This run uses the ASAP7 PDK with modified .lib files. The gates' delay, capacitance and power values were changed, so the results differ from those of the original ASAP7. The other PDK files (.lef, .gds, wire RC) are unchanged.

===== src/rtl/msk_rnd_pkg.sv =====
// Shared constants and the FSM state type for the masking PRNG.
package msk_rnd_pkg;
    localparam int          STATE_W       = 64;
    // Right-shift Galois taps for x^64+x^63+x^61+x^60+1 (bit e-1 per term x^e).
    localparam logic [63:0] LFSR_POLY     = 64'hD800_0000_0000_0000;
    localparam logic [63:0] ZERO_SEED_SUB = 64'h1;

    typedef enum logic [1:0] {IDLE, WARMUP, RUN} fsm_e;
endpackage


===== src/rtl/msk_rnd_prng_if.sv =====
// Seed input and randomness output handshakes of msk_rnd_prng.
interface msk_rnd_prng_if #(parameter int RND_W = 2);
    logic             seed_valid;
    logic             seed_ready;
    logic [63:0]      seed;
    logic             rnd_valid;
    logic             rnd_ready;
    logic [RND_W-1:0] rnd;
    logic             reseed_req;

    modport master (output seed_valid, seed, rnd_ready,
                    input  seed_ready, rnd_valid, rnd, reseed_req);
    modport slave  (input  seed_valid, seed, rnd_ready,
                    output seed_ready, rnd_valid, rnd, reseed_req);
endinterface


===== src/rtl/msk_lfsr_step.sv =====
// Combinational advance of the 64-bit Galois LFSR by N single-bit steps.
module msk_lfsr_step
    import msk_rnd_pkg::*;
#(
    parameter int N = 1
) (
    input  logic [STATE_W-1:0] i_state,
    output logic [STATE_W-1:0] o_state
);
    always_comb begin
        logic [STATE_W-1:0] w_s;
        w_s = i_state;
        for (int i = 0; i < N; i++)
            w_s = {1'b0, w_s[STATE_W-1:1]} ^ (w_s[0] ? LFSR_POLY : '0);
        o_state = w_s;
    end
endmodule


===== src/rtl/msk_rnd_prng.sv =====
// Seeded LFSR randomness source for masked gadgets, with warm-up after each seed.
// Optional delivered-word counter / reseed request: define MSK_RND_RESEED_REQ_EN.
module msk_rnd_prng
    import msk_rnd_pkg::*;
#(
    parameter int RND_W         = 2,
    parameter int WARMUP_CYCLES = 4,
    parameter int RESEED_PERIOD = 1024
) (
    input  logic         clk,
    input  logic         rst_n,
    msk_rnd_prng_if.slave bus
);
    localparam logic [7:0] WU_LAST = 8'(WARMUP_CYCLES);

    fsm_e               r_fsm, w_fsm_nxt;
    logic [STATE_W-1:0] r_state, w_state_adv, w_seed_ld;
    logic [7:0]         r_wcnt;
    logic [RND_W-1:0]   r_rnd;
    logic               r_vld;
    logic               w_seed_rdy, w_seed_acc, w_hs;
    logic               w_load, w_adv, w_pub;

    msk_lfsr_step #(.N(RND_W)) u_step (.i_state(r_state), .o_state(w_state_adv));

    assign w_seed_rdy = (r_fsm != WARMUP);
    assign w_seed_acc = bus.seed_valid & w_seed_rdy;
    assign w_hs       = (r_fsm == RUN) & r_vld & bus.rnd_ready;
    assign w_seed_ld  = (bus.seed == '0) ? ZERO_SEED_SUB : bus.seed;

    always_ff @(posedge clk or negedge rst_n) begin
        if (!rst_n) r_fsm <= IDLE;
        else        r_fsm <= w_fsm_nxt;
    end

    // A seed offered on a RUN handshake edge wins; the word still counts as consumed.
    always_comb begin
        w_fsm_nxt = r_fsm;
        w_load    = 1'b0;
        w_adv     = 1'b0;
        w_pub     = 1'b0;
        case (r_fsm)
            IDLE: if (w_seed_acc) begin
                w_fsm_nxt = WARMUP;
                w_load    = 1'b1;
            end
            WARMUP: begin
                w_adv = 1'b1;
                if (r_wcnt == WU_LAST) begin
                    w_pub     = 1'b1;
                    w_fsm_nxt = RUN;
                end
            end
            RUN: if (w_seed_acc) begin
                w_fsm_nxt = WARMUP;
                w_load    = 1'b1;
            end else if (w_hs) begin
                w_adv = 1'b1;
                w_pub = 1'b1;
            end
            default: w_fsm_nxt = IDLE;
        endcase
    end

    // WARMUP_CYCLES discarded advances, then the publishing advance on the last edge.
    always_ff @(posedge clk or negedge rst_n) begin
        if (!rst_n) begin
            r_state <= ZERO_SEED_SUB;
            r_rnd   <= '0;
            r_vld   <= 1'b0;
            r_wcnt  <= '0;
        end else begin
            if (w_load) begin
                r_state <= w_seed_ld;
                r_vld   <= 1'b0;
                r_wcnt  <= '0;
            end else if (w_adv) begin
                r_state <= w_state_adv;
            end
            if (r_fsm == WARMUP) r_wcnt <= r_wcnt + 8'd1;
            if (w_pub) begin
                r_rnd <= w_state_adv[RND_W-1:0];
                r_vld <= 1'b1;
            end
        end
    end

    assign bus.seed_ready = w_seed_rdy;
    assign bus.rnd_valid  = r_vld;
    assign bus.rnd        = r_rnd;

`ifdef MSK_RND_RESEED_REQ_EN
    localparam int             CNT_W = $clog2(RESEED_PERIOD + 1);
    localparam logic [CNT_W-1:0] PER = CNT_W'(RESEED_PERIOD);

    logic [CNT_W-1:0] r_dcnt;
    logic             r_req;

    always_ff @(posedge clk or negedge rst_n) begin
        if (!rst_n) begin
            r_dcnt <= '0;
            r_req  <= 1'b0;
        end else if (w_load) begin
            r_dcnt <= '0;
            r_req  <= 1'b0;
        end else if (w_hs && (r_dcnt != PER)) begin
            r_dcnt <= r_dcnt + 1'b1;
            if (r_dcnt == PER - 1'b1) r_req <= 1'b1;
        end
    end

    assign bus.reseed_req = r_req;
`else
    // Always 0 for any legal RESEED_PERIOD; keeps the parameter referenced.
    assign bus.reseed_req = (RESEED_PERIOD < 0);
`endif
endmodule


===== src/flat_wrapper.sv =====
// flat-port wrapper written by rule: the top's interface ports become plain ports
module msk_rnd_prng_flat import msk_rnd_pkg::*;
#(
    parameter int RND_W         = 2,
    parameter int WARMUP_CYCLES = 4,
    parameter int RESEED_PERIOD = 1024
)
  (clk, rst_n, bus_seed_valid, bus_seed, bus_rnd_ready, bus_seed_ready, bus_rnd_valid, bus_rnd, bus_reseed_req);
  msk_rnd_prng_if #(.RND_W(RND_W)) bus_i ();
  input  logic clk;
  input  logic rst_n;
  input wire logic [$bits(bus_i.seed_valid)-1:0] bus_seed_valid;
  input wire logic [$bits(bus_i.seed)-1:0] bus_seed;
  input wire logic [$bits(bus_i.rnd_ready)-1:0] bus_rnd_ready;
  output wire logic [$bits(bus_i.seed_ready)-1:0] bus_seed_ready;
  output wire logic [$bits(bus_i.rnd_valid)-1:0] bus_rnd_valid;
  output wire logic [$bits(bus_i.rnd)-1:0] bus_rnd;
  output wire logic [$bits(bus_i.reseed_req)-1:0] bus_reseed_req;
  assign bus_i.seed_valid = bus_seed_valid;
  assign bus_i.seed = bus_seed;
  assign bus_i.rnd_ready = bus_rnd_ready;
  assign bus_seed_ready = bus_i.seed_ready;
  assign bus_rnd_valid = bus_i.rnd_valid;
  assign bus_rnd = bus_i.rnd;
  assign bus_reseed_req = bus_i.reseed_req;
  msk_rnd_prng #(.RND_W(RND_W), .WARMUP_CYCLES(WARMUP_CYCLES), .RESEED_PERIOD(RESEED_PERIOD)) u_core (.clk(clk), .rst_n(rst_n), .bus(bus_i));
endmodule

===== config.mk =====
export PLATFORM = asap7
export DESIGN_NAME = msk_rnd_prng_flat
export DESIGN_NICKNAME = d
export VERILOG_FILES = /design/src/rtl/msk_rnd_pkg.sv /design/src/rtl/msk_rnd_prng_if.sv /design/src/rtl/msk_lfsr_step.sv /design/src/rtl/msk_rnd_prng.sv /design/src/flat_wrapper.sv
export SDC_FILE = /design/constraint.sdc
export NUM_CORES = 1
export LEC_CHECK = 0
export BC_NLDM_LIB_FILES = /design/modified/asap7sc7p5t_AO_RVT_FF_nldm_211120.lib /design/modified/asap7sc7p5t_INVBUF_RVT_FF_nldm_220122.lib /design/modified/asap7sc7p5t_OA_RVT_FF_nldm_211120.lib /design/modified/asap7sc7p5t_SIMPLE_RVT_FF_nldm_211120.lib /design/modified/asap7sc7p5t_SEQ_RVT_FF_nldm_220123.lib
export BUFFER_PORTS_ARGS = -buffer_cell BUFx4_ASAP7_75t_R
export CELL_PAD_IN_SITES_DETAIL_PLACEMENT = 0
export CELL_PAD_IN_SITES_GLOBAL_PLACEMENT = 1
export CORE_ASPECT_RATIO = 1.2
export CORE_MARGIN = 1.5
export CORE_UTILIZATION = 42
export CORNER = BC
export CTS_BUF_LIST = BUFx8_ASAP7_75t_R
export CTS_CLUSTER_SIZE = 10
export DETAILED_ROUTE_END_ITERATION = 10
export GPL_TIMING_DRIVEN = 0
export PLACE_DENSITY_LB_ADDON = 0.05
export SETUP_SLACK_MARGIN = 5.0
export SLEW_MARGIN = 20
export SYNTH_ARGS = -nofsm -noshare
export SYNTH_HDL_FRONTEND = slang
export SYNTH_HIERARCHICAL = 1
export SYNTH_MINIMUM_KEEP_SIZE = 0
export SYNTH_SLANG_ARGS = --single-unit

===== constraint.sdc =====
# times in ps, capacitances in fF
create_clock -name clk -period 175 [get_ports clk]
set_clock_uncertainty 15 [all_clocks]
set_input_delay 35 -clock clk [delete_from_list [all_inputs] [get_ports clk]]
set_output_delay 35 -clock clk [all_outputs]
set_load 5 [all_outputs]

===== asap7_excerpts/config.mk =====
# Excerpt of asap7/config.mk
# The design's config.mk overrides what is set with ?=.
export DONT_USE_CELLS          = *x1p*_ASAP7* *xp*_ASAP7*
export DONT_USE_CELLS          += SDF* ICG*
export IO_PLACER_H             ?= M4
export IO_PLACER_V             ?= M5
export PLACE_DENSITY ?= 0.60
export MIN_ROUTING_LAYER       ?= M2
export MIN_CLK_ROUTING_LAYER   ?= M4
export MAX_ROUTING_LAYER       ?= M7

===== asap7_excerpts/tech.lef =====
# Excerpt of asap7/lef/asap7_tech_1x_201209.lef
LAYER M1
  TYPE ROUTING ;
  DIRECTION VERTICAL ;
  PITCH 0.036 ;
  WIDTH 0.018 ;
END M1
LAYER M2
  TYPE ROUTING ;
  DIRECTION HORIZONTAL ;
  WIDTH 0.018 ;
  PITCH 0.045 0.036 ;
END M2
LAYER M3
  TYPE ROUTING ;
  DIRECTION VERTICAL ;
  PITCH 0.036 ;
  WIDTH 0.018 ;
END M3
LAYER M4
  TYPE ROUTING ;
  DIRECTION HORIZONTAL ;
  PITCH 0.048 ;
  WIDTH 0.024 ;
END M4
LAYER M5
  TYPE ROUTING ;
  DIRECTION VERTICAL ;
  PITCH 0.048 ;
  WIDTH 0.024 ;
END M5
LAYER M6
  TYPE ROUTING ;
  DIRECTION HORIZONTAL ;
  PITCH 0.064 ;
  WIDTH 0.032 ;
END M6
LAYER M7
  TYPE ROUTING ;
  DIRECTION VERTICAL ;
  PITCH 0.064 ;
  WIDTH 0.032 ;
  TYPE ROUTING ;
  DIRECTION VERTICAL ;
END M7
# Excerpt of asap7/lef/asap7sc7p5t_28_R_1x_220121a.lef
SITE asap7sc7p5t
  CLASS CORE ;
  SIZE 0.054 BY 0.270 ;
END asap7sc7p5t

===== asap7_excerpts/setRC.tcl =====
# Excerpt of asap7/setRC.tcl
# kohm/um and fF/um, for estimates until the routed wires are extracted.
set_layer_rc -layer M2 -resistance 4.62311E-02 -capacitance 1.84542E-01
set_layer_rc -layer M3 -resistance 3.63251E-02 -capacitance 1.53955E-01
set_layer_rc -layer M4 -resistance 2.03083E-02 -capacitance 1.89434E-01
set_layer_rc -layer M5 -resistance 1.93005E-02 -capacitance 1.71593E-01
set_layer_rc -layer M6 -resistance 1.18619E-02 -capacitance 1.76146E-01
set_layer_rc -layer M7 -resistance 1.25311E-02 -capacitance 1.47030E-01
set_wire_rc -signal -resistance 3.23151E-02 -capacitance 1.73323E-01
set_wire_rc -clock -resistance 5.13971E-02 -capacitance 1.44549E-01

===== asap7_excerpts/modified/cells.lib =====
/* Modified .lib (not the original ASAP7 values) */
/* Excerpt of the modified library that the flow read. Cells: for some kinds of gate, the type with
   the most instances after synthesis. Some cells of the worst setup path after layout are included.
   Delay tables are given for some arcs of that path, cut to the rows and columns near its slews and
   loads. Further tables are examples, with their first few index points only. All files have the
   units and conditions of the first. Other cells, attributes and tables are omitted. */
/* /design/modified/asap7sc7p5t_AO_RVT_FF_nldm_211120.lib (modified) */
library (asap7sc7p5t_AO_RVT_FF_nldm_211120) {
  delay_model : table_lookup;
  capacitive_load_unit (1,ff);
  leakage_power_unit : "1pW";
  time_unit : "1ps";
  voltage_unit : "1V";
  nom_voltage : 0.77;
  lu_table_template (delay_template_7x7_x1) {
    variable_1 : input_net_transition;
    variable_2 : total_output_net_capacitance;
  }
  power_lut_template (power_template_7x7_x1) {
    variable_1 : input_transition_time;
    variable_2 : total_output_net_capacitance;
  }
  cell (AO21x1_ASAP7_75t_R) {
    area : 0.08748;
    leakage_power () {
      value : 90.2166;
    }
    pin (Y) {
      direction : output;
      function : "(A1 * A2) + (B)";
      max_capacitance : 46.08;
      internal_power () {
        related_pin : "B";
        when : "(!A1 * !A2)";
        rise_power (power_template_7x7_x1) {
          index_1 ("5, 10");
          index_2 ("0.72, 1.44");
          values ( \
            "0.190581, 0.199547", \
            "0.18143, 0.188808" \
          );
        }
      }
    }
    pin (A1) {
      direction : input;
      capacitance : 0.651008;
      rise_capacitance : 0.651008;
      fall_capacitance : 0.642177;
    }
    pin (A2) {
      direction : input;
      capacitance : 0.665882;
      rise_capacitance : 0.665882;
      fall_capacitance : 0.665701;
    }
    pin (B) {
      direction : input;
      capacitance : 0.666186;
      rise_capacitance : 0.658159;
      fall_capacitance : 0.666186;
    }
  }
  cell (AO21x2_ASAP7_75t_R) {
    area : 0.10206;
    pin (Y) {
      direction : output;
      function : "(A1 * A2) + (B)";
      max_capacitance : 92.16;
      timing () {
        related_pin : "A1";
        timing_sense : positive_unate;
        timing_type : combinational;
        cell_rise (delay_template_7x7_x1) {
          index_1 ("5, 10, 20");
          index_2 ("1.44, 2.88");
          values ( \
            "16.3291, 19.088", \
            "17.339, 20.0973", \
            "19.2401, 21.9931" \
          );
        }
      }
    }
    pin (A1) {
      direction : input;
      capacitance : 0.650617;
      rise_capacitance : 0.650617;
      fall_capacitance : 0.643552;
    }
    pin (A2) {
      direction : input;
      capacitance : 0.667336;
      rise_capacitance : 0.667256;
      fall_capacitance : 0.667336;
    }
    pin (B) {
      direction : input;
      capacitance : 0.667602;
      rise_capacitance : 0.660047;
      fall_capacitance : 0.667602;
    }
  }
}
/* /design/modified/asap7sc7p5t_INVBUF_RVT_FF_nldm_220122.lib (modified) */
library (asap7sc7p5t_INVBUF_RVT_FF_nldm_211120) {
  lu_table_template (delay_template_7x7_x1) {
    variable_1 : input_net_transition;
    variable_2 : total_output_net_capacitance;
  }
  power_lut_template (power_template_7x7_x1) {
    variable_1 : input_transition_time;
    variable_2 : total_output_net_capacitance;
  }
  cell (BUFx12f_ASAP7_75t_R) {
    area : 0.26244;
    pin (Y) {
      direction : output;
      function : "A";
      max_capacitance : 368.64;
      timing () {
        related_pin : "A";
        timing_sense : positive_unate;
        timing_type : combinational;
        cell_rise (delay_template_7x7_x1) {
          index_1 ("5, 10, 20");
          index_2 ("5.76, 11.52, 23.04, 46.08");
          values ( \
            "7.65018, 8.85879, 10.9485, 14.7505", \
            "8.63857, 9.84451, 11.9324, 15.7381", \
            "10.2559, 11.4758, 13.5725, 17.3867" \
          );
        }
      }
    }
    pin (A) {
      direction : input;
      capacitance : 2.41963;
      rise_capacitance : 2.41963;
      fall_capacitance : 2.41513;
    }
  }
  cell (BUFx2_ASAP7_75t_R) {
    area : 0.0729;
    leakage_power () {
      value : 180.046;
    }
    pin (Y) {
      direction : output;
      function : "A";
      max_capacitance : 92.16;
      internal_power () {
        related_pin : "A";
        rise_power (power_template_7x7_x1) {
          index_1 ("5, 10, 20");
          index_2 ("1.44, 2.88, 5.76");
          values ( \
            "0.319936, 0.334536, 0.350033", \
            "0.310359, 0.323073, 0.337825", \
            "0.302229, 0.311111, 0.319013" \
          );
        }
      }
    }
    pin (A) {
      direction : input;
      capacitance : 0.536649;
      rise_capacitance : 0.536649;
      fall_capacitance : 0.536337;
    }
  }
  cell (INVx1_ASAP7_75t_R) {
    area : 0.04374;
    leakage_power () {
      value : 36.5301;
    }
    pin (Y) {
      direction : output;
      function : "!A";
      max_capacitance : 46.08;
    }
    pin (A) {
      direction : input;
      capacitance : 0.64953;
      rise_capacitance : 0.649494;
      fall_capacitance : 0.64953;
    }
  }
  cell (INVx4_ASAP7_75t_R) {
    area : 0.08748;
    pin (Y) {
      direction : output;
      function : "!A";
      max_capacitance : 184.32;
      timing () {
        related_pin : "A";
        timing_sense : negative_unate;
        timing_type : combinational;
        cell_rise (delay_template_7x7_x1) {
          index_1 ("20, 40");
          index_2 ("2.88, 5.76, 11.52");
          values ( \
            "8.53449, 11.5864, 16.2949", \
            "11.31, 15.3418, 21.6808" \
          );
        }
      }
    }
    pin (A) {
      direction : input;
      capacitance : 2.46364;
      rise_capacitance : 2.46364;
      fall_capacitance : 2.46013;
    }
  }
}
/* /design/modified/asap7sc7p5t_OA_RVT_FF_nldm_211120.lib (modified) */
library (asap7sc7p5t_OA_RVT_FF_nldm_211120) {
  lu_table_template (delay_template_7x7_x1) {
    variable_1 : input_net_transition;
    variable_2 : total_output_net_capacitance;
  }
  cell (OAI21x1_ASAP7_75t_R) {
    area : 0.11664;
    leakage_power () {
      value : 108.058;
    }
    pin (Y) {
      direction : output;
      function : "(!A1 * !A2) + (!B)";
      max_capacitance : 46.08;
      timing () {
        related_pin : "A1";
        timing_sense : negative_unate;
        timing_type : combinational;
        cell_rise (delay_template_7x7_x1) {
          index_1 ("5, 10, 20");
          index_2 ("0.72, 1.44, 2.88");
          values ( \
            "4.95567, 6.20103, 8.61055", \
            "5.93419, 7.16001, 9.57691", \
            "7.56724, 9.08343, 11.6724" \
          );
        }
      }
    }
    pin (A1) {
      direction : input;
      capacitance : 1.26399;
      rise_capacitance : 1.26399;
      fall_capacitance : 1.24942;
    }
    pin (A2) {
      direction : input;
      capacitance : 1.1005;
      rise_capacitance : 1.09916;
      fall_capacitance : 1.1005;
    }
    pin (B) {
      direction : input;
      capacitance : 1.40647;
      rise_capacitance : 1.40584;
      fall_capacitance : 1.40647;
    }
  }
}
/* /design/modified/asap7sc7p5t_SIMPLE_RVT_FF_nldm_211120.lib (modified) */
library (asap7sc7p5t_SIMPLE_RVT_FF_nldm_250407) {
  lu_table_template (delay_template_7x7) {
    variable_1 : input_net_transition;
    variable_2 : total_output_net_capacitance;
  }
  cell (AND2x2_ASAP7_75t_R) {
    area : 0.08748;
    cell_leakage_power : 173.64;
    leakage_power () {
      value : 173.64;
    }
    pin (Y) {
      direction : output;
      function : "(A * B)";
      max_capacitance : 92.16;
    }
    pin (A) {
      direction : input;
      capacitance : 0.571182;
      rise_capacitance : 0.571182;
      fall_capacitance : 0.559778;
    }
    pin (B) {
      direction : input;
      capacitance : 0.582781;
      rise_capacitance : 0.5819;
      fall_capacitance : 0.582781;
    }
  }
  cell (AND2x4_ASAP7_75t_R) {
    area : 0.1458;
    pin (Y) {
      direction : output;
      function : "(A * B)";
      max_capacitance : 184.32;
      timing () {
        related_pin : "A";
        timing_sense : positive_unate;
        timing_type : combinational;
        cell_rise (delay_template_7x7) {
          index_1 ("5, 10");
          index_2 ("2.88, 5.76, 11.52");
          values ( \
            "9.20342, 10.8274, 13.6306", \
            "9.83697, 11.4613, 14.2658" \
          );
        }
      }
    }
    pin (A) {
      direction : input;
      capacitance : 1.13957;
      rise_capacitance : 1.13957;
      fall_capacitance : 1.11674;
    }
    pin (B) {
      direction : input;
      capacitance : 1.09817;
      rise_capacitance : 1.09622;
      fall_capacitance : 1.09817;
    }
  }
  cell (NAND2x1_ASAP7_75t_R) {
    area : 0.08748;
    cell_leakage_power : 83.9762;
    leakage_power () {
      value : 83.9762;
    }
    pin (Y) {
      direction : output;
      function : "(!A) + (!B)";
      max_capacitance : 46.08;
      timing () {
        related_pin : "A";
        timing_sense : negative_unate;
        timing_type : combinational;
        cell_rise (delay_template_7x7) {
          index_1 ("5, 10");
          index_2 ("0.72, 1.44, 2.88");
          values ( \
            "7.67739, 9.65963, 13.5128", \
            "9.30004, 11.2941, 15.1735" \
          );
        }
      }
    }
    pin (A) {
      direction : input;
      capacitance : 1.02503;
      rise_capacitance : 1.02503;
      fall_capacitance : 0.993044;
    }
    pin (B) {
      direction : input;
      capacitance : 1.02652;
      rise_capacitance : 1.02499;
      fall_capacitance : 1.02652;
    }
  }
  cell (NOR2x1_ASAP7_75t_R) {
    area : 0.08748;
    cell_leakage_power : 101.379;
    leakage_power () {
      value : 101.379;
    }
    pin (Y) {
      direction : output;
      function : "(!A * !B)";
      max_capacitance : 46.08;
      timing () {
        related_pin : "A";
        timing_sense : negative_unate;
        timing_type : combinational;
        cell_rise (delay_template_7x7) {
          index_1 ("5, 10");
          index_2 ("0.72, 1.44");
          values ( \
            "4.66781, 5.96741", \
            "5.50625, 6.84733" \
          );
        }
      }
    }
    pin (A) {
      direction : input;
      capacitance : 0.762608;
      rise_capacitance : 0.736925;
      fall_capacitance : 0.762608;
    }
    pin (B) {
      direction : input;
      capacitance : 0.772933;
      rise_capacitance : 0.772933;
      fall_capacitance : 0.771561;
    }
  }
  cell (OR4x1_ASAP7_75t_R) {
    area : 0.10206;
    cell_leakage_power : 101.069;
    leakage_power () {
      value : 101.069;
    }
    pin (Y) {
      direction : output;
      function : "(A) + (B) + (C) + (D)";
      max_capacitance : 46.08;
      timing () {
        related_pin : "A";
        timing_sense : positive_unate;
        timing_type : combinational;
        cell_rise (delay_template_7x7) {
          index_1 ("5, 10, 20");
          index_2 ("0.72, 1.44");
          values ( \
            "6.24284, 7.53182", \
            "7.13484, 8.42537", \
            "8.36442, 9.68068" \
          );
        }
      }
    }
    pin (A) {
      direction : input;
      capacitance : 0.545252;
      rise_capacitance : 0.545252;
      fall_capacitance : 0.543965;
    }
    pin (B) {
      direction : input;
      capacitance : 0.509325;
      rise_capacitance : 0.49978;
      fall_capacitance : 0.509325;
    }
    pin (C) {
      direction : input;
      capacitance : 0.508237;
      rise_capacitance : 0.497723;
      fall_capacitance : 0.508237;
    }
    pin (D) {
      direction : input;
      capacitance : 0.523268;
      rise_capacitance : 0.511836;
      fall_capacitance : 0.523268;
    }
  }
  cell (TIEHIx1_ASAP7_75t_R) {
    area : 0.04374;
    cell_leakage_power : 1.73834;
    leakage_power () {
      value : 1.73834;
    }
    pin (H) {
      direction : output;
      function : "1";
    }
  }
  cell (XOR2x2_ASAP7_75t_R) {
    area : 0.16038;
    cell_leakage_power : 257.084;
    leakage_power () {
      value : 257.084;
    }
    pin (Y) {
      direction : output;
      function : "(A * !B) + (!A * B)";
      max_capacitance : 92.16;
      timing () {
        related_pin : "A";
        timing_sense : non_unate;
        timing_type : combinational;
        cell_rise (delay_template_7x7) {
          index_1 ("5, 10");
          index_2 ("1.44, 2.88");
          values ( \
            "28.3998, 31.5782", \
            "30.2038, 33.3873" \
          );
        }
      }
    }
    pin (A) {
      direction : input;
      capacitance : 1.0257;
      rise_capacitance : 0.946281;
      fall_capacitance : 1.0257;
    }
    pin (B) {
      direction : input;
      capacitance : 1.11419;
      rise_capacitance : 1.11419;
      fall_capacitance : 1.10746;
    }
  }
}
/* /design/modified/asap7sc7p5t_SEQ_RVT_FF_nldm_220123.lib (modified) */
library (asap7sc7p5t_SEQ_RVT_FF_nldm_220123) {
  lu_table_template (delay_template_7x7) {
    variable_1 : input_net_transition;
    variable_2 : total_output_net_capacitance;
  }
  power_lut_template (passive_power_template_7x1) {
    variable_1 : input_transition_time;
  }
  cell (DFFASRHQNx1_ASAP7_75t_R) {
    area : 0.37908;
    leakage_power () {
      value : 276.473;
    }
    pin (QN) {
      direction : output;
      function : "IQN";
      max_capacitance : 46.08;
      timing () {
        related_pin : "CLK";
        timing_sense : non_unate;
        timing_type : rising_edge;
        cell_fall (delay_template_7x7) {
          index_1 ("5, 10");
          index_2 ("1.44, 2.88, 5.76");
          values ( \
            "46.9112, 54.2377, 65.4123", \
            "48.6944, 56.0216, 67.1929" \
          );
        }
      }
    }
    pin (CLK) {
      direction : input;
      capacitance : 0.352206;
      rise_capacitance : 0.352206;
      fall_capacitance : 0.352071;
      internal_power () {
        when : "(!D * !RESETN * !SETN * !QN)";
        rise_power (passive_power_template_7x1) {
          index_1 ("5, 10");
          values ( \
            "0.297705, 0.293397" \
          );
        }
      }
    }
    pin (D) {
      direction : input;
      capacitance : 0.4364;
      rise_capacitance : 0.4364;
      fall_capacitance : 0.434358;
    }
    pin (RESETN) {
      direction : input;
      capacitance : 0.562036;
      rise_capacitance : 0.562036;
      fall_capacitance : 0.560212;
    }
    pin (SETN) {
      direction : input;
      capacitance : 0.815122;
      rise_capacitance : 0.813477;
      fall_capacitance : 0.815122;
    }
    ff (IQN,IQNN) {
      clear : "!SETN";
      clocked_on : "CLK";
      next_state : "!D";
      preset : "!RESETN";
    }
  }
}

(results with the modified .lib)
; ---- Word level (Yosys, flattened, before mapping)
; Index checks and enable logic that the tools add are counted.
[word_totals]
register_bits = 77
out_inout_bits = 5
inputBits = 68
elab_cells = 43
[op_classes]
add_sub_neg = 1
bitwise_logic = 5
muxes = 19
reduce_logical = 7
eq_ne = 6
[op_table]
columns = op, n
row1 = $mux W64, 5
row2 = $xor A63 B64 Y64, 2
row3 = $logic_not A64 Y1, 1
row4 = $mux W8, 2
row5 = $add A8 B1 Y8 const B, 1
row6 = $eq A8 B3 Y1 const B, 1
row7 = $mux W1, 7
row8 = $ne A2 B1 Y1 const B, 3
row9 = $reduce_bool A2 Y1, 3
row10 = $mux W2, 2
row11 = $pmux W1 S2, 2
row12 = $pmux W2 S2, 1
row13 = $and A1 B1 Y1, 3
row14 = $eq A2 B1 Y1 const B, 1
row15 = $eq A2 B2 Y1 const B, 1
row16 = $logic_not A2 Y1, 1
row17 = $reduce_and A2 Y1, 1
row18 = $reduce_or A2 Y1, 1

; ---- Longest topological paths before layout
[depth]
word_depth = 8
mapped_depth = 7
ltp_nobuf = 6

; ---- Hierarchy
; Netlist, hierarchy kept.
[modules_own_cells]
columns = mod, area_per_inst_um2, n_inst, seq_area_each_um2, cells_per_inst
row1 = msk_rnd_prng, 65.071, 1, 29.189, 509
row2 = msk_lfsr_step, 5.118, 1, 0.000, 64

; ---- Worst setup path after synthesis
; Ideal clock, no wire load.
[synth_path]
path_kind = register to register
start = reg u_core.r_state[0]
end = reg u_core.r_state[59]
setup_ps = 17.0
n_path_buf = 0
slack_ps = -9.0
period_less_slack_ps = 184.0
required_time_ps = 143.0
t_arrival_ps = 152.0
stages_incl_launch_ff = 7
cell_sequence = DFFASRHQNx1 > INVx1 > XOR2x2 > XOR2x1 > AO21x1 > AND2x2 > AO21x1
[synth_between]
elab_chain_len = 5
[synth_rtl]
columns = item, line_no
row1 = "start, declared", msk_rnd_prng.sv:17  ; logic [STATE_W-1:0] r_state, w_state_adv, w_seed_ld;
row2 = "start signal, assigned", msk_rnd_prng.sv:74  ; r_state <= w_seed_ld;
row3 = "start signal, assigned", msk_rnd_prng.sv:78  ; r_state <= w_state_adv;
row4 = $mux W64, msk_lfsr_step.sv:14  ; w_s = {1'b0, w_s[STATE_W-1:1]} ^ (w_s[0] ? LFSR_POLY : '0);
row5 = $xor A63 B64 Y64 (2 in a row), msk_lfsr_step.sv:14
row6 = net u_core.w_state_adv[59], msk_rnd_prng.sv:17
row7 = $mux W64, msk_rnd_prng.sv:77  ; end else if (w_adv) begin
row8 = $mux W64, msk_rnd_prng.sv:73  ; if (w_load) begin
; The timed path passes the listed nets, and every way through them passes these cells. The select of a mux whose other input is x is not followed.
; A chain may end at the register's enable or synchronous reset.

; ---- Worst setup path in the final report
[layout_path]
start = reg u_core.r_vld (netlist: u_core/bus.rnd_valid)
end = reg u_core.r_state[51]
[layout_between]
elab_chain_len = 6
[layout_rtl]
columns = item, line_no
row1 = "start, declared", msk_rnd_prng.sv:20  ; logic r_vld;
row2 = "start signal, assigned", msk_rnd_prng.sv:70  ; r_vld <= 1'b0;
row3 = "start signal, assigned", msk_rnd_prng.sv:75  ; r_vld <= 1'b0;
row4 = "start signal, assigned", msk_rnd_prng.sv:83  ; r_vld <= 1'b1;
row5 = $and A1 B1 Y1 (2 in a row), msk_rnd_prng.sv:28  ; assign w_hs = (r_fsm == RUN) & r_vld & bus.rnd_ready;
row6 = $mux W1, msk_rnd_prng.sv:57  ; end else if (w_hs) begin
row7 = $mux W1, msk_rnd_prng.sv:54  ; RUN: if (w_seed_acc) begin
row8 = $pmux W1 S2, msk_rnd_prng.sv:42  ; case (r_fsm)
row9 = $reduce_bool A2 Y1 (no line), -
; No other way between the ends.

; ---- Use of the excerpt's cells after synthesis
[synth_cell_usage]
columns = lib_cell, n, total_area_um2
row1 = AO21x1, 118, 10.323
row2 = BUFx2, 87, 6.342
row3 = DFFASRHQNx1, 77, 29.189
row4 = INVx1, 72, 3.149
row5 = AND2x2, 65, 5.686
row6 = AO21x2, 17, 1.735
row7 = OR4x1, 15, 1.531
row8 = OAI21x1, 6, 0.700
row9 = NOR2x1, 6, 0.525
row10 = XOR2x2, 4, 0.642
row11 = NAND2x1, 3, 0.262
row12 = AND2x4, 1, 0.146
row13 = INVx4, 1, 0.087
row14 = TIEHIx1, 1, 0.044
row15 = types not in the excerpt (19), 100, 9.827
row16 = total, 573, 70.188

; ---- Cell delays on the worst setup path of the routed design
; Loads are pin plus wire capacitance. Wire resistance can move a delay away from a plain table lookup.
[layout_launch]
path_kind = register to register
launch_clk_at_ps = 25.2
[layout_arcs]
columns = lib_cell, arc, edge_in_out, wire_delay_in_ps, input_slew_ps, fanout, load_cap_fF, arc_delay_ps, out_arrival_ps
row1 = DFFASRHQNx1, CLK -> QN, rise -> fall, 0.0, 7.0, 1, 2.54, 53.1, 78.3
row2 = INVx4, A -> Y, fall -> rise, 0.2, 29.6, 2, 2.11, 8.9, 87.4
row3 = AO31x2, A2 -> Y, rise -> rise, 0.2, 10.3, 1, 0.76, 17.0, 104.6
row4 = AO21x2, A1 -> Y, rise -> rise, 0.1, 8.3, 2, 2.84, 19.6, 124.2
row5 = BUFx6f, A -> Y, rise -> rise, 0.3, 13.8, 3, 6.68, 10.0, 134.4
row6 = BUFx12f, A -> Y, rise -> rise, 1.0, 7.6, 6, 15.38, 9.3, 144.7
row7 = BUFx12f, A -> Y, rise -> rise, 2.0, 10.7, 5, 6.58, 8.7, 155.4
row8 = AND2x4, A -> Y, rise -> rise, 0.9, 5.7, 1, 0.74, 8.1, 164.4
row9 = AO21x1, B -> Y, rise -> rise, 0.1, 3.4, 1, 0.77, 10.9, 175.3
[layout_path_end]
t_arrival_ps = 175.4
required_time_ps = 168.8
slack_ps = -6.6

(results with the modified .lib)
==> reports/results.tsv <==
stage	metric	value	unit
run_status	outcome	finished with violations	
run_status	violated checks	negative setup slack	
cts	CTS root buffer	BUFx8	
worst_setup_path	worst path arrival time	175	ps
hold_path	Worst Hold Class	in2async	
worst_setup_path	CP cell instances	INVx4, AO31x2, AO21x2, BUFx6f, BUFx12f, BUFx12f, AND2x4, AO21x1	
timing	RSZ-0062 raised after global routing	yes	
route	vias per cell	6.26	
die	Core Region	165	sq um
power_and_ir_drop	worst vdd ir	4.56	mV
worst_setup_path	slowest CP cell	DFFASRHQNx1	
finish	Ant. Diodes	0	
timing	slew margin rel.	73.2	%
yosys	sequential share of the synthesized area	41.6	%
power_and_ir_drop	Final Power	1.07	mW
worst_setup_path	crit path launch type	flop	
finish	register area	29.2	sq um
power_and_ir_drop	combinational share of power	11.8	%
job	# Max-Cap Violations	0	
timing	Final Hold Vio Count	0	
timing	Setup Viol. Count Final	62	
timing	Period minus WS final	182	ps
timing	period utilisation layout	104	%
global_routing	grt ovf	0	
power_and_ir_drop	Flop pwr share	33.1	%
die	die area	254	sq um
timing	Slew Limit Fails	0	
finish	Area Overhead vs Synth	35.4	%
yosys	Synth area leaders	DFFASRHQNx1, AO21x1, BUFx2	
global_routing	vias in the first global route	5416	
power_and_ir_drop	internal power	0.805	mW
die	# IOs	73	
route	DR pass1 iterations	3	
cts	CTS Buffer Depth	2	
cts	CTS Buf Count	9	
route	post-route ant nets	0	
yosys	Top FF cell, synth	DFFASRHQNx1	
placement	Final HPWL DP	1.18	mm
finish	fillcell total	962	
finish	area occupied by multi-input gates	33.4	sq um
power_and_ir_drop	switching part of the total	24.5	%
yosys	ys async rst share	100	%
worst_setup_path	CP Capture Type	flop	
global_routing	pin count of the biggest net entering global routing	78	
route	Vias	5493	
cts	Worst-Skew Late Latency	26	ps
power_and_ir_drop	PD cells	11200	nW/um^2
route	WL per Instance	1.91	um
cts	Clock Sinks	77	
die	num rows	52	
die	die span in x	14.8	um
yosys	Yosys top cell area share	41.6	%
cts	Worst-path clk slew	8	ps
finish	Util after Layout	57.5	%
yosys	Netlist cell types	33	
power_and_ir_drop	Net Sw Power	0.261	mW
route	M4 WL post-DR	102	um
power_and_ir_drop	Clk pwr share	55.2	%
route	DRC	0	
power_and_ir_drop	Pleak	121	nW
timing	minimum hold slack	0.158	ps
placement	I/O Buffers	71	
timing	FMAX	5.51	GHz
yosys	Synth Instances	573	
worst_setup_path	Crit path largest cell delay	53	ps
die	Die Ht	17.2	um
yosys	Syn Area/Cell	0.122	sq um
worst_setup_path	CP Class	reg2reg	
timing	worst slew pin tran	85.8	ps
worst_setup_path	crit-path max FO	6	
die	Initial Util	42.5	%
yosys	warnings from Yosys	34	
worst_setup_path	most used cell along the critical path	BUFx12f	
route	Routed M2 length	624	um
timing	final worst setup slack	-6.61	ps
finish	share of layout cells above drive strength 1	41.1	%
finish	final net count	836	
yosys	Seq cells post-synth	77	
cts	H-tree Lvls	3	
yosys	cell taking the most area after synthesis	DFFASRHQNx1	
route	DR WL M3	884	um
worst_setup_path	Worst Path Required	169	ps
global_routing	first-pass GRT wire length	2.69	mm
route	Post-Route WL	1.67	mm
yosys	Mapped Area	70.2	sq um
placement	dpl ws	-22.4	ps
route	Iteration-0 DRC Markers	178	
global_routing	GRT Overall Usage	8.25	%
cts	CTS tree	done	
placement	RD Place Congestion	0.544	
final cells by class:
class / instances / area share, %
Sequential cell: 77 / 30.7
Buffer: 95 / 8.96
Tap cell: 104 / 3.19
Timing Repair Buffer: 107 / 12.4
Multi-Input combinational cell: 323 / 35.1
Clock inverter: 6 / 0.384
Tie cell: 78 / 3.59
Clock buffer: 10 / 1.84
Inverter: 76 / 3.73
Timing Repair inverter: 1 / 0.0921
cell families (layout without fill, tap and decap cells):
group,after synthesis,count (layout),synth area share [%]
AO/OA/AOI/OAI,150,150,20.0
XOR/XNOR,5,5,1.16
buffers and inverters,171,295,15.5
flip-flops,77,77,41.6
other,2,78,0.125
AND/OR/NAND/NOR,168,168,21.7
path summary, 6_finish.rpt:
kind	start	end	slack, ps	depth (start not counted)
worst max-delay path	u_core/bus.rnd_valid$_DFFE_PN0P_	u_core/r_state[51]$_DFFE_PN0P_	-7	8
worst min-delay path	rst_n	u_core/r_state[55]$_DFFE_PN0P_	0.2	2
worst max register to register	u_core/bus.rnd_valid$_DFFE_PN0P_	u_core/r_state[51]$_DFFE_PN0P_	-7	8
worst min register to register	u_core/r_wcnt[1]$_DFFE_PN0P_	u_core/r_wcnt[1]$_DFFE_PN0P_	36	3
max in group asynchronous	rst_n	u_core/r_state[0]$_DFFE_PN1P_	93	2
min in group clk	bus_seed[0]	u_core/r_state[0]$_DFFE_PN1P_	9	3
worst max-delay path, delay by kind of cell, from the launching register on:
family	cells	cell delay [ps]
AOI/OAI and AO/OA	3	47
buffers and inverters	4	37
DFF	1	53
and+or+nand+nor	1	8
metrics by stage:
stage,TNS (ps),instance area (sq um),std cells
floorplan,-284,76.3,649
global placement,-1193,86.5,824
detailed placement,-1168,86.5,824
CTS,-233,94.3,870
global route,-514,95.0,877
finish,-274,95.0,877
power by group through the flow:
| stage | Sequential (mW) | Combinational, mW | Clock, mW |
|---|---|---|---|
| floorplan | 0.358 | 0.0274 | 0 |
| global placement | 0.358 | 0.124 | 0 |
| detailed placement | 0.358 | 0.124 | 0 |
| CTS | 0.353 | 0.125 | 0.590 |
| global route | 0.352 | 0.131 | 0.614 |
| finish | 0.353 | 0.125 | 0.588 |
flip-flops by register name (all words and copies together), names as in the netlist:
signal / cells
u_core/r_wcnt: 8
u_core/bus.rnd: 2
u_core/r_state: 64
u_core/bus.rnd_valid: 1
u_core/r_fsm: 2
timing repair:
item | 4_1_cts | 5_1_grt
gates resized for setup | 64 | 6
cloned | 7 | 0
setup buffers | 22 | 7
hold buffers | 1 | 0
endpoints found under the hold margin | 17 | 0
pin swaps | 4 | 1
endpoints found under the setup margin | 76 | 69
layer usage:
layer	up-vias	share of wire [%]	GRT usage, %
M3	232	53	17.6
M5	0	3.8	2.65
M4	56	6.1	1.90
M1	2140	-	-
M2	3065	37	17.8
M6	0	0	0
M7	-	0	0
cells in the final DEF, fill, tap and decap left out, types with 6 or more instances in the layout:
cell         instances
OR5x1                6
AO21x1             117
BUFx3               31
AND2x4              57
OAI21x1              6
BUFx2               77
BUFx4               70
BUFx6f               9
INVx1               72
DFFASRHQNx1         77
NOR2x1               6
BUFx12f             12
TIEHIx1             77
AND2x2               9
AND3x1              65
BUFx8               10
OR4x1               15
AO21x2              18
cell usage after synthesis, types with 4 or more instances:
cell type,count
AND2x2,65
AO21x1,118
AND3x1,65
AO21x2,17
DFFASRHQNx1,77
OR4x1,15
BUFx2,87
OR5x1,6
BUFx6f,7
OAI21x1,6
NOR2x1,6
XOR2x2,4
INVx1,72
Power figures use the tool's default switching activity.
